--- src/rtl/coincidence_unit.sv ---
// Serial address/count coincidence detector for the SCT output stage.
// Compares sct against counter inside the digit window and opens a one-minor-cycle memory select gate on a match.
module coincidence_unit #(
  parameter int DIGITS     = 18,
  parameter int WINDOW_LO  = 2,
  parameter int WINDOW_HI  = 7,
  parameter int MAX_CYCLES = 32
) (
  input  logic clk,
  input  logic reset_neg,
  input  logic g12,
  input  logic ev_d0,
  input  logic sct,
  input  logic counter,
  output logic coinc,
  output logic coinc_gate,
  output logic coinc_miss
);

  localparam int DW = $clog2(DIGITS);
  localparam int CW = $clog2(MAX_CYCLES + 1);

  typedef enum logic [1:0] {
    IDLE   = 2'd0,
    SEARCH = 2'd1,
    FOUND  = 2'd2,
    DONE   = 2'd3
  } state_t;

  state_t        state_q;
  logic [DW-1:0] dig_q;
  logic [DW-1:0] dig;
  logic [DW-1:0] dig_d;
  logic          valid_q;
  logic          mism_q;
  logic [CW-1:0] win_cnt_q;
  logic [CW-1:0] win_inc;
  logic [DW-1:0] gate_cnt_q;
  logic          coinc_q;
  logic          gate_q;
  logic          miss_q;
  logic          diff;

  // dig is the digit of the current clock: ev_d0 forces digit 0 in its own cycle
  assign dig     = ev_d0 ? '0 : dig_q;
  assign dig_d   = (dig == DW'(DIGITS - 1)) ? '0 : dig + 1'b1;
  assign diff    = sct ^ counter;
  assign win_inc = (win_cnt_q == CW'(MAX_CYCLES)) ? win_cnt_q : win_cnt_q + 1'b1;

  always_ff @(posedge clk or negedge reset_neg) begin
    if (!reset_neg) begin
      dig_q <= '0;
    end else begin
      dig_q <= dig_d;
    end
  end

  always_ff @(posedge clk or negedge reset_neg) begin
    if (!reset_neg) begin
      state_q    <= IDLE;
      valid_q    <= 1'b0;
      mism_q     <= 1'b0;
      win_cnt_q  <= '0;
      gate_cnt_q <= '0;
      coinc_q    <= 1'b0;
      gate_q     <= 1'b0;
      miss_q     <= 1'b0;
    end else begin
      coinc_q <= 1'b0;
      if (!g12) begin
        state_q    <= IDLE;
        valid_q    <= 1'b0;
        mism_q     <= 1'b0;
        win_cnt_q  <= '0;
        gate_cnt_q <= '0;
        gate_q     <= 1'b0;
        miss_q     <= 1'b0;
      end else begin
        case (state_q)
          IDLE: begin
            valid_q   <= 1'b0;
            mism_q    <= 1'b0;
            win_cnt_q <= '0;
            gate_q    <= 1'b0;
            miss_q    <= 1'b0;
            state_q   <= SEARCH;
          end
          SEARCH: begin
            // valid is only ever set here, so a window entered past WINDOW_LO is never decided
            if (dig == DW'(WINDOW_LO)) begin
              valid_q <= 1'b1;
              mism_q  <= diff;
            end else if (dig > DW'(WINDOW_LO) && dig < DW'(WINDOW_HI)) begin
              if (diff) mism_q <= 1'b1;
            end else if (dig == DW'(WINDOW_HI) && valid_q) begin
              if (!mism_q) begin
                state_q <= FOUND;
                coinc_q <= 1'b1;
              end else begin
                valid_q   <= 1'b0;
                win_cnt_q <= win_inc;
                if (win_inc == CW'(MAX_CYCLES)) begin
                  miss_q  <= 1'b1;
                  state_q <= DONE;
                end
              end
            end
          end
          FOUND: begin
            if (!gate_q) begin
              if (ev_d0) begin
                gate_q     <= 1'b1;
                gate_cnt_q <= DW'(DIGITS - 1);
              end
            end else if (gate_cnt_q == '0) begin
              gate_q  <= 1'b0;
              state_q <= DONE;
            end else begin
              gate_cnt_q <= gate_cnt_q - 1'b1;
            end
          end
          DONE: begin
            gate_q <= 1'b0;
          end
          default: state_q <= IDLE;
        endcase
      end
    end
  end

  assign coinc      = coinc_q;
  assign coinc_gate = gate_q;
  assign coinc_miss = miss_q;

endmodule

--- config.mk ---
export PLATFORM = ihp-sg13g2
export DESIGN_NAME = coincidence_unit
export DESIGN_NICKNAME = d
export VERILOG_FILES = /design/src/rtl/coincidence_unit.sv
export SDC_FILE = /design/constraint.sdc
export NUM_CORES = 1
export LEC_CHECK = 0
export BUFFER_PORTS_ARGS = -buffer_cell sg13g2_buf_2
export CAP_MARGIN = 20
export CELL_PAD_IN_SITES_DETAIL_PLACEMENT = 0
export CELL_PAD_IN_SITES_GLOBAL_PLACEMENT = 1
export CORE_UTILIZATION = 40
export DETAILED_ROUTE_END_ITERATION = 8
export HOLD_SLACK_MARGIN = 0.08
export PLACE_DENSITY = 0.78
export RECOVER_POWER = 25
export REMOVE_ABC_BUFFERS = 1
export SETUP_SLACK_MARGIN = 0.15
export SLEW_MARGIN = 0
export SYNTH_ARGS = -nofsm -noshare
export SYNTH_HDL_FRONTEND = slang
export SYNTH_SLANG_ARGS = --single-unit
--- constraint.sdc ---
create_clock -name clk -period 1.6 [get_ports clk]
set_clock_uncertainty 0.1 [all_clocks]
set_input_delay 0 -clock clk [delete_from_list [all_inputs] [get_ports clk]]
set_output_delay 0 -clock clk [all_outputs]
set_load 0.01 [all_outputs]
==> metrics.md, run 1 <==
| Metric | Value |
|---|---|
| Maximum clock frequency | `around 0.75 GHz` |
| Initial antenna violation count | `0` |
| Min cycle time layout | `approximately 1.3 ns` |
| Overall Power | `between 1 and 1.5 mW` |
| Worst-skew pair later-pin latency | `between 0.15 and 0.2 ns` |
| Sequential element share of the synthesized area | `50.1%` |
| Outcome | `finished, final reports clean` |
| Combinational family with the most area after synthesis | `simple AND/OR/NAND/NOR gates` |
| Fin crit share | `a little over four fifths` |
| Power Density | `around 440 mW/mm²` |
| DR WL Metal4 | `between 90 and 100 µm` |
| Max Cap Viol | `0` |
| Bufs on Longest Clock Path | `2` |
| Sequential cell area | `0.00113 mm²` |
| Starting Density | `between 40% and 50%` |
| Max-slew violations | `0` |
| Worst reg2reg setup slack | `0.28 ns` |
| Core footprint | `around 0.0053 mm²` |
| CTS tree | `done` |
| Max-fanout violation count | `0` |
| Leak pwr | `188 nW` |
| First-pass GRT wire length | `about 6300 µm` |
| Syn Area/Cell | `around 16 µm²` |
| DRT antenna net count | `0` |
| Area fraction in compound gates after synthesis | `15.1%` |
| RePlAce Congestion | `between 0.4 and 0.5` |
| Die W | `about 110 µm` |
| Multi-input logic area | `0.00106 mm²` |
| Mapped cell area | `0.00225 mm²` |
| GR Overflow Total | `0` |
| CTS Buf Count | `5` |
| Synth area leader | `dfrbpq_1` |
| Worst vdd ir | `between 1 and 1.5 mV` |
| WS Path Type | `input pin to flop` |
| I/O Buffers | `8` |
| Simple-gate portion of the synthesized area | `approximately 29%` |
| IO Count | `9` |
| GRT Util Overall | `4.76%` |
| Critical Path Max Stage Delay | `roughly 0.36 ns` |
| DP Wirelength | `2730 µm` |
| CTS sink cnt | `23` |
| Crit end category | `flop` |
| Synth Instances | `142` |
| CTS root buffer | `buf_4` |
| Slew headroom | `90.3%` |
| Wl on Metal2 | `approximately 2000 µm` |
| Dominant cells by area after synthesis | `dfrbpq_1, o21ai_1, nand2_1` |
| Vias in the first global route | `between 1000 and 1500` |
| Yosys cell types | `26` |
| Metal3 WL | `around 1600 µm` |
| Cells along the critical path | `dlygate4sd3_1, buf_1, nand2b_1, nor4_2, nand3_1, or4_1, o21ai_1` |
| Detailed Route WL | `3660 µm` |
| CP required | `around 1.6 ns` |
| Post-synth top area share | `about half` |
| CTS H-tree lvls | `2` |
| Final hold viol count | `0` |
| Largest net degree at the start of global routing | `9` |
| Setup violations, final | `0` |
| CP Max Fanout | `8` |
| Core Rows | `19` |
| Initial DRT Pass Iterations | `4` |
| Slew @ Worst Pin | `0.243 ns` |
| Final #Nets | `170` |
| Arrival time worst endpoint | `1.30 ns` |
| Share of post-route cells with drive strength above 1 | `under 10%` |
| XOR/XNOR share of the synthesized area | `approximately 1.9%` |
| N_diodes | `0` |
| Yosys reg bits | `23` |
| RSZ-0062 raised after global routing | `false` |
| Tapcell count | `0` |
| Post-Route Utilization | `46.2%` |
| DRT iter0 DRCs | `80` |
| Routed via count | `1068` |
| Critical Path Source Type | `input pin` |
| Fillers | `~330` |
| Yosys warnings | `1` |
| Worst hold-check path type | `input pin to flop` |
| Area Overhead vs Synth | `9.77%` |
| TNS Setup | `0 ns` |
| Clock-pin slew on the worst setup and hold paths | `0.04 ns` |
| Die area | `between 0.01 and 0.015 mm²` |
| Resize count post-CTS | `0` |
| Die H | `about 110 µm` |
| Detailed-route wire length per cell | `around 22 µm` |
| Post-synthesis mux area share | `under 10%` |
| Residual DRC | `0` |
| Via/cell ratio | `~6.6` |
| Worst path slowest cell | `dlygate4sd3_1` |
[routing by layer]
| layer | up-vias | global-route usage, % | part of all wire [%] |
|---|---|---|---|
| Metal4 | 0 | 0.0400 | 2.5 |
| Metal1 | 561 | - | - |
| Metal3 | 22 | 7.51 | 44 |
| Metal5 | - | 0 | 0 |
| Metal2 | 485 | 12.1 | 54 |
[sequential cells by signal, indices dropped and copies added, names as in the netlist]
name,flops
coinc_gate,1
win_cnt_q,6
state_q,2
dig_q,5
coinc_miss,1
coinc,1
mism_q,1
valid_q,1
gate_cnt_q,5
[report_power, final]
part | internal (mW) | switching, mW
sequential | 0.784 | 0.00738
clock | 0.117 | 0.125
combinational | 0.0225 | 0.0288
[critical path: cells and delay by family]
| family | cells | cell delay (ns) |
|---|---|---|
| AND/OR/NAND/NOR | 4 | 0.75 |
| buffers and inverters | 2 | 0.51 |
| AO/OA/AOI/OAI | 1 | 0.04 |
[layout make-up]
cell class                 count  share of cell area (%)
inverter                       7                    1.54
sequential                    23                    45.7
clock buffer                   5                    2.94
timing repair buffer          18                    6.62
clock inverter                 1                   0.221
multi-input combinational    109                    43.0
[cell usage after synthesis]
| master | number |
|---|---|
| nor3_1 | 7 |
| nor4_2 | 1 |
| and3_1 | 2 |
| nor2b_1 | 4 |
| or4_1 | 3 |
| or3_1 | 1 |
| nor2_1 | 8 |
| xnor2_1 | 2 |
| or2_1 | 5 |
| xor2_1 | 1 |
| a221oi_1 | 1 |
| mux2_1 | 2 |
| nand2_1 | 13 |
| and4_1 | 1 |
| nand3_1 | 8 |
| a21oi_1 | 9 |
| a21o_1 | 4 |
| nor4_1 | 3 |
| inv_1 | 7 |
| o21ai_1 | 20 |
| nand4_1 | 2 |
| and2_1 | 3 |
| dfrbpq_1 | 23 |
| buf_1 | 3 |
| a22oi_1 | 1 |
| nand2b_1 | 8 |
[kinds of logic after synthesis]
| kind of cell | after synthesis |
|---|---|
| DFF | 23 |
| xor gates and xnor gates | 3 |
| muxes | 2 |
| and+or+nand+nor | 69 |
| AOI/OAI and AO/OA | 35 |
| buffers and inverters | 10 |
[through the flow]
stage | hold WS (ns) | instances | area [µm²] | setup slack [ns]
floorplan | -0.0473 | 139 | 2230 | 0.380
global placement | 0.0878 | 154 | 2350 | 0.346
detailed placement | 0.0894 | 154 | 2350 | 0.309
CTS | 0.141 | 163 | 2480 | 0.285
global route | 0.170 | 163 | 2470 | 0.160
finish | 0.146 | 163 | 2470 | 0.259
[layout by cell type, fill, tap and decap left out, drive strengths merged, types with 2 or more instances in the layout]
cell / instances
dfrbpq: 23
o21ai: 20
buf: 20
nand2: 13
a21oi: 9
inv: 8
nor2: 8
nand2b: 8
nand3: 8
nor3: 7
or2: 5
nor2b: 4
a21o: 4
nor4: 4
or4: 3
and2: 3
dlygate4sd3: 3
and3: 2
xnor2: 2
nand4: 2
mux2: 2
[path summary, 6_finish.rpt]
kind | startpoint | end | cells after the start
setup / recovery | ev_d0 | win_cnt_q[5] | 7
hold / removal | counter | mism_q | 6
setup reg to reg | dig_q[3] | win_cnt_q[5] | 5
hold reg to reg | coinc_miss | coinc_miss | 2
max in group asynchronous | reset_neg | gate_cnt_q[0] | 3
min in group asynchronous | reset_neg | mism_q | 2
[repair_timing]
action / in CTS / in global routing
setup buffers: 0 / 0
endpoints found under the setup margin: 0 / 0
hold buffers: 3 / 0
endpoints found under the hold margin: 18 / 0
Note: power is estimated with default switching activity, not from simulation.
==> run 2: changes to the inputs <==
--- a/config.mk
+++ b/config.mk
@@ -5,6 +5,7 @@
 export SDC_FILE = /design/constraint.sdc
 export NUM_CORES = 1
 export LEC_CHECK = 0
+export ABC_AREA = 1
 export BUFFER_PORTS_ARGS = -buffer_cell sg13g2_buf_2
 export CAP_MARGIN = 20
 export CELL_PAD_IN_SITES_DETAIL_PLACEMENT = 0
@@ -12,7 +13,7 @@
 export CORE_UTILIZATION = 40
 export DETAILED_ROUTE_END_ITERATION = 8
 export HOLD_SLACK_MARGIN = 0.08
-export PLACE_DENSITY = 0.78
+export PLACE_DENSITY = 0.82
 export RECOVER_POWER = 25
 export REMOVE_ABC_BUFFERS = 1
 export SETUP_SLACK_MARGIN = 0.15
==> constraint.sdc (replaced) <==
create_clock -name clk -period 1.22 [get_ports clk]
set_clock_uncertainty 0.1 [all_clocks]
set_input_delay 0 -clock clk [delete_from_list [all_inputs] [get_ports clk]]
set_output_delay 0 -clock clk [all_outputs]
set_load 0.01 [all_outputs]
==> metrics.md, run 2 <==
| Metric | Value |
|---|---|
| Wl on Metal2 | `2320 µm (+18%)` |
| Post-synth top area share | `49.8% (-0.28 points)` |
| CTS root buffer | `buf_4` |
| Reg2reg path depth | `9 (+4)` |
| Bufs on Longest Clock Path | `2 (unchanged)` |
| CP required | `1.18 ns (-0.38 ns)` |
| Top FF cell, synth | `dfrbpq_1` |
| DRT antenna net count | `0 (unchanged)` |
| Worst r2r dst | `coinc_miss` |
| GRT Util Overall | `4.90% (+0.14 points)` |
| Routed via count | `1202 (+13%)` |
| Yosys warnings | `1 (unchanged)` |
| Number of flip-flops in the largest register | `6 (unchanged)` |
| Minimum hold slack | `0.0598 ns (-0.0859 ns)` |
| Syn Area/Cell | `14.3 µm² (-9.6%)` |
| RSZ-0062 raised after global routing | `true` |
| Fin cells | `212 (+30%)` |
| Maximum clock frequency | `0.818 GHz` |
| Metal3 WL | `1630 µm (+1.3%)` |
| WS Path Type | `flop to flop` |
| Largest regs | `win_cnt_q: 6 flops, dig_q: 5 flops, gate_cnt_q: 5 flops` |
| Hold EP | `dig_q[2]` |
| Tapcell count | `0 (unchanged)` |
| RePlAce Congestion | `0.450 (-0.77%)` |
| Yosys cell types | `23 (-12%)` |
| Overall Power | `2.02 mW (+86%)` |
| Post-Route Utilization | `54.1% (+7.9 points)` |
| Most frequent cells in the layout | `buf_1, nand2_1, inv_1` |
| N_diodes | `0 (unchanged)` |
| R2R Path Start | `win_cnt_q[0]` |
| Power Density | `696 mW/mm² (+58%)` |
| Fillers | `303 (-7.1%)` |
| Die W | `110 µm (+0.20%)` |
| Synth area leader | `dfrbpq_1` |
| Initial antenna violation count | `0 (unchanged)` |
| GR Util Metal2 | `13.1% (+0.99 points)` |
| Most common cell in the netlist | `nand2_1` |
| Max-slew violations | `0 (unchanged)` |
| TNS Setup | `-0.00191 ns (-0.00191 ns)` |
| Violated checks | `negative setup slack` |
| Initial DRT Pass Iterations | `4 (unchanged)` |
| Outcome | `finished with violations` |
| DRT iter0 DRCs | `63 (-21%)` |
| Commonest cells post-synth | `nand2_1, dfrbpq_1, inv_1` |
| Worst-skew pair later-pin latency | `0.19 ns (about the same)` |
| Vias in the first global route | `1210 (+11%)` |
| Residual DRC | `0 (unchanged)` |
| Final #Nets | `219 (+29%)` |
| Die area | `0.0121 mm² (+0.39%)` |
| CTS sink cnt | `23 (unchanged)` |
| CTS Buf Count | `5 (unchanged)` |
| Metal4 Use GR | `0% (-0.040 points)` |
| Die H | `110 µm (+0.20%)` |
| Arrival time worst endpoint | `1.19 ns (-0.11 ns)` |
| Yosys reg bits | `23 (unchanged)` |
| Most common cell after layout, fill and taps aside | `buf_1` |
| Area Overhead vs Synth | `28.7%` |
| Worst hold-check path type | `input pin to flop` |
| DP Wirelength | `2740 µm (+0.43%)` |
| CP Max Fanout | `4 (-4)` |
| Starting Density | `42.0% (about the same)` |
| Placement Setup Slack | `0.00586 ns (-0.304 ns)` |
| Dominant cells by area after synthesis | `dfrbpq_1, nand2_1, o21ai_1` |
| Largest net degree at the start of global routing | `9 (unchanged)` |
| Crit end category | `flop` |
| Final hold viol count | `0 (unchanged)` |
| Clock-pin slew on the worst setup and hold paths | `0.04 ns (about the same)` |
| Via/cell ratio | `5.67 (-13%)` |
| Max Cap Viol | `0 (unchanged)` |
| Placed Area | `0.00241 mm² (+2.7%)` |
| Setup violations, final | `1 (+1)` |
| Critical Path Source Type | `flop` |
| First-pass GRT wire length | `6700 µm (+5.7%)` |
| CTS H-tree lvls | `2 (unchanged)` |
| Global route hottest layer | `Metal2` |
| Synth Instances | `158 (+11%)` |
| PnR worst setup slack | `-0.00191 ns (-0.261 ns)` |
| Slew @ Worst Pin | `0.238 ns (-0.00470 ns)` |
| Cell count of the worst hold path | `5 (-1)` |
| Detailed-route wire length per cell | `19.2 µm (-14%)` |
| Inst Count DP | `177 (+15%)` |
| Leak pwr | `169 nW (-10%)` |
| I/O Buffers | `8 (unchanged)` |
| Worst vdd ir | `4.02 mV (+240%)` |
| IO Count | `9 (unchanged)` |
| Mapped cell area | `0.00226 mm² (+0.56%)` |
| Biggest register | `win_cnt_q` |
| Worst reg2reg setup slack | `-0.002 ns (-0.28 ns)` |
| GR Overflow Total | `0 (unchanged)` |
| Slew headroom | `90.5% (+0.19 points)` |
| CTS tree | `done` |
| Metal3 GRT Util | `7.28% (-0.24 points)` |
| Detailed Route WL | `4080 µm (+11%)` |
| Core Rows | `19 (unchanged)` |
| Design area | `0.00291 mm² (+18%)` |
| Max-fanout violation count | `0 (unchanged)` |
| Min cycle time layout | `about 1.2 ns` |
| Hold Path Origin | `ev_d0` |
| DR WL Metal4 | `126 µm (+35%)` |
| Share of post-route cells with drive strength above 1 | `26.9% (+21 points)` |
| Core footprint | `0.00538 mm² (+0.65%)` |
| Sequential element share of the synthesized area | `49.8% (-0.28 points)` |
| Fin crit share | `100%` |
[run 2: power breakdown]
part           internal [mW]  switching [mW]
clock                  0.154           0.166
sequential              1.15          0.0464
combinational          0.203           0.300
[run 2: worst max-delay path: stages (launching register included)]
cell	delay, ns
dfrbpq_2	0.20
buf_2	0.08
xor2_1	0.11
a21oi_1	0.14
nand2_2	0.07
nor2b_2	0.05
nand3_1	0.11
nand2_1	0.07
nand2_2	0.06
o21ai_1	0.09
[run 2: area by class of cell]
type | instances | area [µm²] | area share (%)
Sequential cell | 23 | 1140 | 39.2
Multi-Input combinational cell | 112 | 1090 | 37.4
Timing Repair Buffer | 48 | 459 | 15.8
Inverter | 23 | 145 | 4.99
Clock buffer | 5 | 72.6 | 2.50
Clock inverter | 1 | 5.44 | 0.187
[run 2: cell families after synthesis]
kind of cell | after synthesis | share of synthesized area (%)
DFF | 23 | 49.8
AOI/OAI and AO/OA | 31 | 12.8
buffers and inverters | 23 | 6.18
xor gates and xnor gates | 3 | 1.93
and+or+nand+nor | 78 | 29.3
[run 2: routing by layer]
layer | vias up | share of wire (%)
Metal1 | 643 | -
Metal2 | 527 | 57
Metal3 | 32 | 40
Metal4 | 0 | 3.1
Metal5 | - | 0
[run 2: timing repair]
| action | in CTS | in global routing |
|---|---|---|
| setup buffers | 14 | 6 |
| pin swaps | 5 | 6 |
| endpoints found under the setup margin | 15 | 19 |
| endpoints found under the hold margin | 19 | 10 |
| resized for setup | 18 | 21 |
| hold buffers | 7 | 3 |
[run 2: worst max path at each step]
stage | start | to | slack (ns) | cells after the start
global route | win_cnt_q[1] | coinc_miss | -0.10 | 9
detailed placement | dig_q[1] | win_cnt_q[4] | 0.006 | 8
floorplan | dig_q[0] | coinc_miss | 0.12 | 7
finish | win_cnt_q[0] | coinc_miss | -0.002 | 9
global placement | dig_q[1] | win_cnt_q[4] | 0.02 | 8
CTS | dig_q[0] | win_cnt_q[4] | 0.04 | 8
==> run 3: changes to the inputs <==
--- a/config.mk
+++ b/config.mk
@@ -11,9 +11,10 @@
 export CELL_PAD_IN_SITES_DETAIL_PLACEMENT = 0
 export CELL_PAD_IN_SITES_GLOBAL_PLACEMENT = 1
 export CORE_UTILIZATION = 40
+export CTS_BUF_LIST = sg13g2_buf_16
 export DETAILED_ROUTE_END_ITERATION = 8
-export HOLD_SLACK_MARGIN = 0.08
-export PLACE_DENSITY = 0.82
+export HOLD_SLACK_MARGIN = 0.06
+export PLACE_DENSITY = 0.8
 export RECOVER_POWER = 25
 export REMOVE_ABC_BUFFERS = 1
 export SETUP_SLACK_MARGIN = 0.15
==> constraint.sdc (replaced) <==
create_clock -name clk -period 1.2 [get_ports clk]
set_clock_uncertainty 0.1 [all_clocks]
set_input_delay 0 -clock clk [delete_from_list [all_inputs] [get_ports clk]]
set_output_delay 0 -clock clk [all_outputs]
set_load 0.01 [all_outputs]
==> metrics.md, run 3 (same netlist as run 2, synthesis figures left out) <==
| Metric | Value |
|---|---|
| CTS sink cnt | `23 (unchanged)` |
| Max-slew violations | `0 (unchanged)` |
| DRT iter0 DRCs | `79 (+25%)` |
| Starting Density | `42.0% (unchanged)` |
| Vias in the first global route | `1199 (-0.91%)` |
| RePlAce Congestion | `0.458 (+1.8%)` |
| WS Path Type | `flop to flop` |
| CP Max Fanout | `4 (unchanged)` |
| Worst path bufs/invs | `1 (unchanged)` |
| Hold EP | `dig_q[2]` |
| Via/cell ratio | `5.58 (-1.6%)` |
| IO Count | `9 (unchanged)` |
| Most frequent cells in the layout | `buf_1, nand2_1, inv_1` |
| Worst-skew pair later-pin latency | `0.13 ns (-0.06 ns)` |
| Outcome | `finished with violations` |
| Fin cells | `217 (+2.4%)` |
| Placement Setup Slack | `-0.0242 ns (-0.0300 ns)` |
| CP required | `1.10 ns (-0.08 ns)` |
| Detailed Route WL | `4120 µm (+1.1%)` |
| First-pass GRT wire length | `6700 µm (+0.10%)` |
| Initial DRT Pass Iterations | `4 (unchanged)` |
| CTS tree | `done` |
| Routed via count | `1211 (+0.75%)` |
| N_diodes | `0 (unchanged)` |
| Power Density | `846 mW/mm² (+22%)` |
| Die area | `0.0121 mm² (unchanged)` |
| Reg2reg path depth | `9 (unchanged)` |
| Slew @ Worst Pin | `0.232 ns (-0.00647 ns)` |
| Inst Count DP | `179 (+1.1%)` |
| Worst reg2reg setup slack | `-0.004 ns (about the same)` |
| Detailed-route wire length per cell | `19.0 µm (-1.2%)` |
| Arrival time worst endpoint | `1.10 ns (-0.09 ns)` |
| Critical Path Max Stage Delay | `0.19 ns (about the same)` |
| Cell count of the worst hold path | `4 (-1)` |
| Metal3 WL | `1660 µm (+1.7%)` |
| CTS Buf Count | `5 (unchanged)` |
| Critical Path Source Type | `flop` |
| GR Overflow Total | `0 (unchanged)` |
| Die H | `110 µm (unchanged)` |
| Worst path slowest cell | `dfrbpq_2` |
| Worst r2r dst | `coinc_miss` |
| Leak pwr | `165 nW (-2.2%)` |
| R2R Path Start | `win_cnt_q[1]` |
| Crit end category | `flop` |
| Die W | `110 µm (unchanged)` |
| Wl on Metal2 | `2220 µm (-4.4%)` |
| Bufs on Longest Clock Path | `2 (unchanged)` |
| Final #Nets | `224 (+2.3%)` |
| Fin crit share | `100% (+0.20 points)` |
| Number of flip-flops in the largest register | `6 (unchanged)` |
| Violated checks | `negative setup slack` |
| Residual DRC | `0 (unchanged)` |
| Clock-pin slew on the worst setup and hold paths | `0.02 ns (-0.02 ns)` |
| Delay-heaviest family, CP | `simple AND/OR/NAND/NOR gates` |
| Minimum hold slack | `0.0518 ns (-0.00799 ns)` |
| PnR worst setup slack | `-0.00423 ns (-0.00233 ns)` |
| Core Rows | `19 (unchanged)` |
| DP Wirelength | `2680 µm (-2.3%)` |
| CTS root buffer | `buf_16` |
| GRT Util Overall | `4.98% (+0.085 points)` |
| Overall Power | `2.58 mW (+28%)` |
| DR WL Metal4 | `246 µm (+95%)` |
| Biggest register | `win_cnt_q` |
| Fillers | `295 (-2.6%)` |
| Area Overhead vs Synth | `34.8%` |
| Maximum clock frequency | `0.830 GHz (+1.5%)` |
| Worst hold-check path type | `input pin to flop` |
| DRT antenna net count | `0 (unchanged)` |
| Setup violations, final | `1 (unchanged)` |
| Share of post-route cells with drive strength above 1 | `21.7% (-5.2 points)` |
| Initial antenna violation count | `0 (unchanged)` |
| Largest regs | `win_cnt_q: 6 flops, dig_q: 5 flops, gate_cnt_q: 5 flops` |
| I/O Buffers | `8 (unchanged)` |
| Cells along the critical path | `nand3_1, buf_1, a21oi_2, nand2_1, nor2b_1, nand3_1, nand2_1, nand2_2, o21ai_1` |
| Largest net degree at the start of global routing | `9 (unchanged)` |
| RSZ-0062 raised after global routing | `true` |
| Uppermost layer routed | `Metal4` |
| CTS H-tree lvls | `2 (unchanged)` |
| Tapcell count | `0 (unchanged)` |
| Slew headroom | `90.8% (+0.26 points)` |
| Final hold viol count | `0 (unchanged)` |
| Hold Path Origin | `ev_d0` |
| Max Cap Viol | `0 (unchanged)` |
| Worst vdd ir | `4.29 mV (+6.7%)` |
| Min cycle time layout | `1.20 ns (-0.0177 ns)` |
| Core footprint | `0.00538 mm² (unchanged)` |
| Most common cell after layout, fill and taps aside | `buf_1` |
| Max-fanout violation count | `0 (unchanged)` |
[run 3: cell count changes in the layout (fill, tap and decap cells not counted), sizes merged]
| cell | delta |
|---|---|
| buf | +6 |
| dlygate4sd2 | -1 |
[run 3: worst max path at each step]
stage,end,slack (ns),from,depth (start not counted)
floorplan,coinc_miss,0.10,dig_q[0],7
global placement,win_cnt_q[4],-0.02,dig_q[1],8
detailed placement,win_cnt_q[4],-0.02,dig_q[1],8
CTS,win_cnt_q[3],0.006,dig_q[0],8
global route,state_q[0],-0.09,win_cnt_q[1],11
finish,coinc_miss,-0.004,win_cnt_q[1],9
[run 3: final cells by class]
cell class | instances | area, µm² | area share [%]
clock buffers | 5 | 227 | 7.44
inverters | 23 | 145 | 4.76
multi-input cells | 112 | 1060 | 34.9
flip-flops and latches | 23 | 1140 | 37.3
clock inverters | 1 | 5.44 | 0.179
repair buffers | 53 | 472 | 15.5
[run 3: worst min-delay path, delay by kind of cell]
kind | cells | cell delay, ns
AND/OR/NAND/NOR | 1 | 0.04
AO/OA/AOI/OAI | 1 | 0.07
buffers and inverters | 2 | 0.14
[run 3: stage by stage]
step	TNS [ns]	utilization [%]	cell area, µm²
floorplan	0	-	2260
global placement	-0.0362	45.1	2430
finish	-0.00423	56.7	3050
detailed placement	-0.0600	45.1	2430
global route	-0.810	56.7	3050
CTS	0	54.1	2910
[run 3: power by group]
group,switching (mW),internal (mW)
sequential,0.0401,1.18
clock,0.236,0.609
combinational,0.303,0.215
total,0.578,2.00
[run 3: what timing repair did]
item | 4_1_cts | 5_1_grt
endpoints found under the hold margin | 15 | 1
cloned | 0 | 0
resized for setup | 10 | 18
hold buffers | 7 | 1
setup buffers | 14 | 10
pin swaps | 6 | 13
setup endpoints to repair | 16 | 19
[run 3: routing by layer]
metal | global-route usage, % | vias up
Metal4 | 0 | 0
Metal5 | 0 | -
Metal1 | - | 654
Metal3 | 7.04 | 40
Metal2 | 13.8 | 517
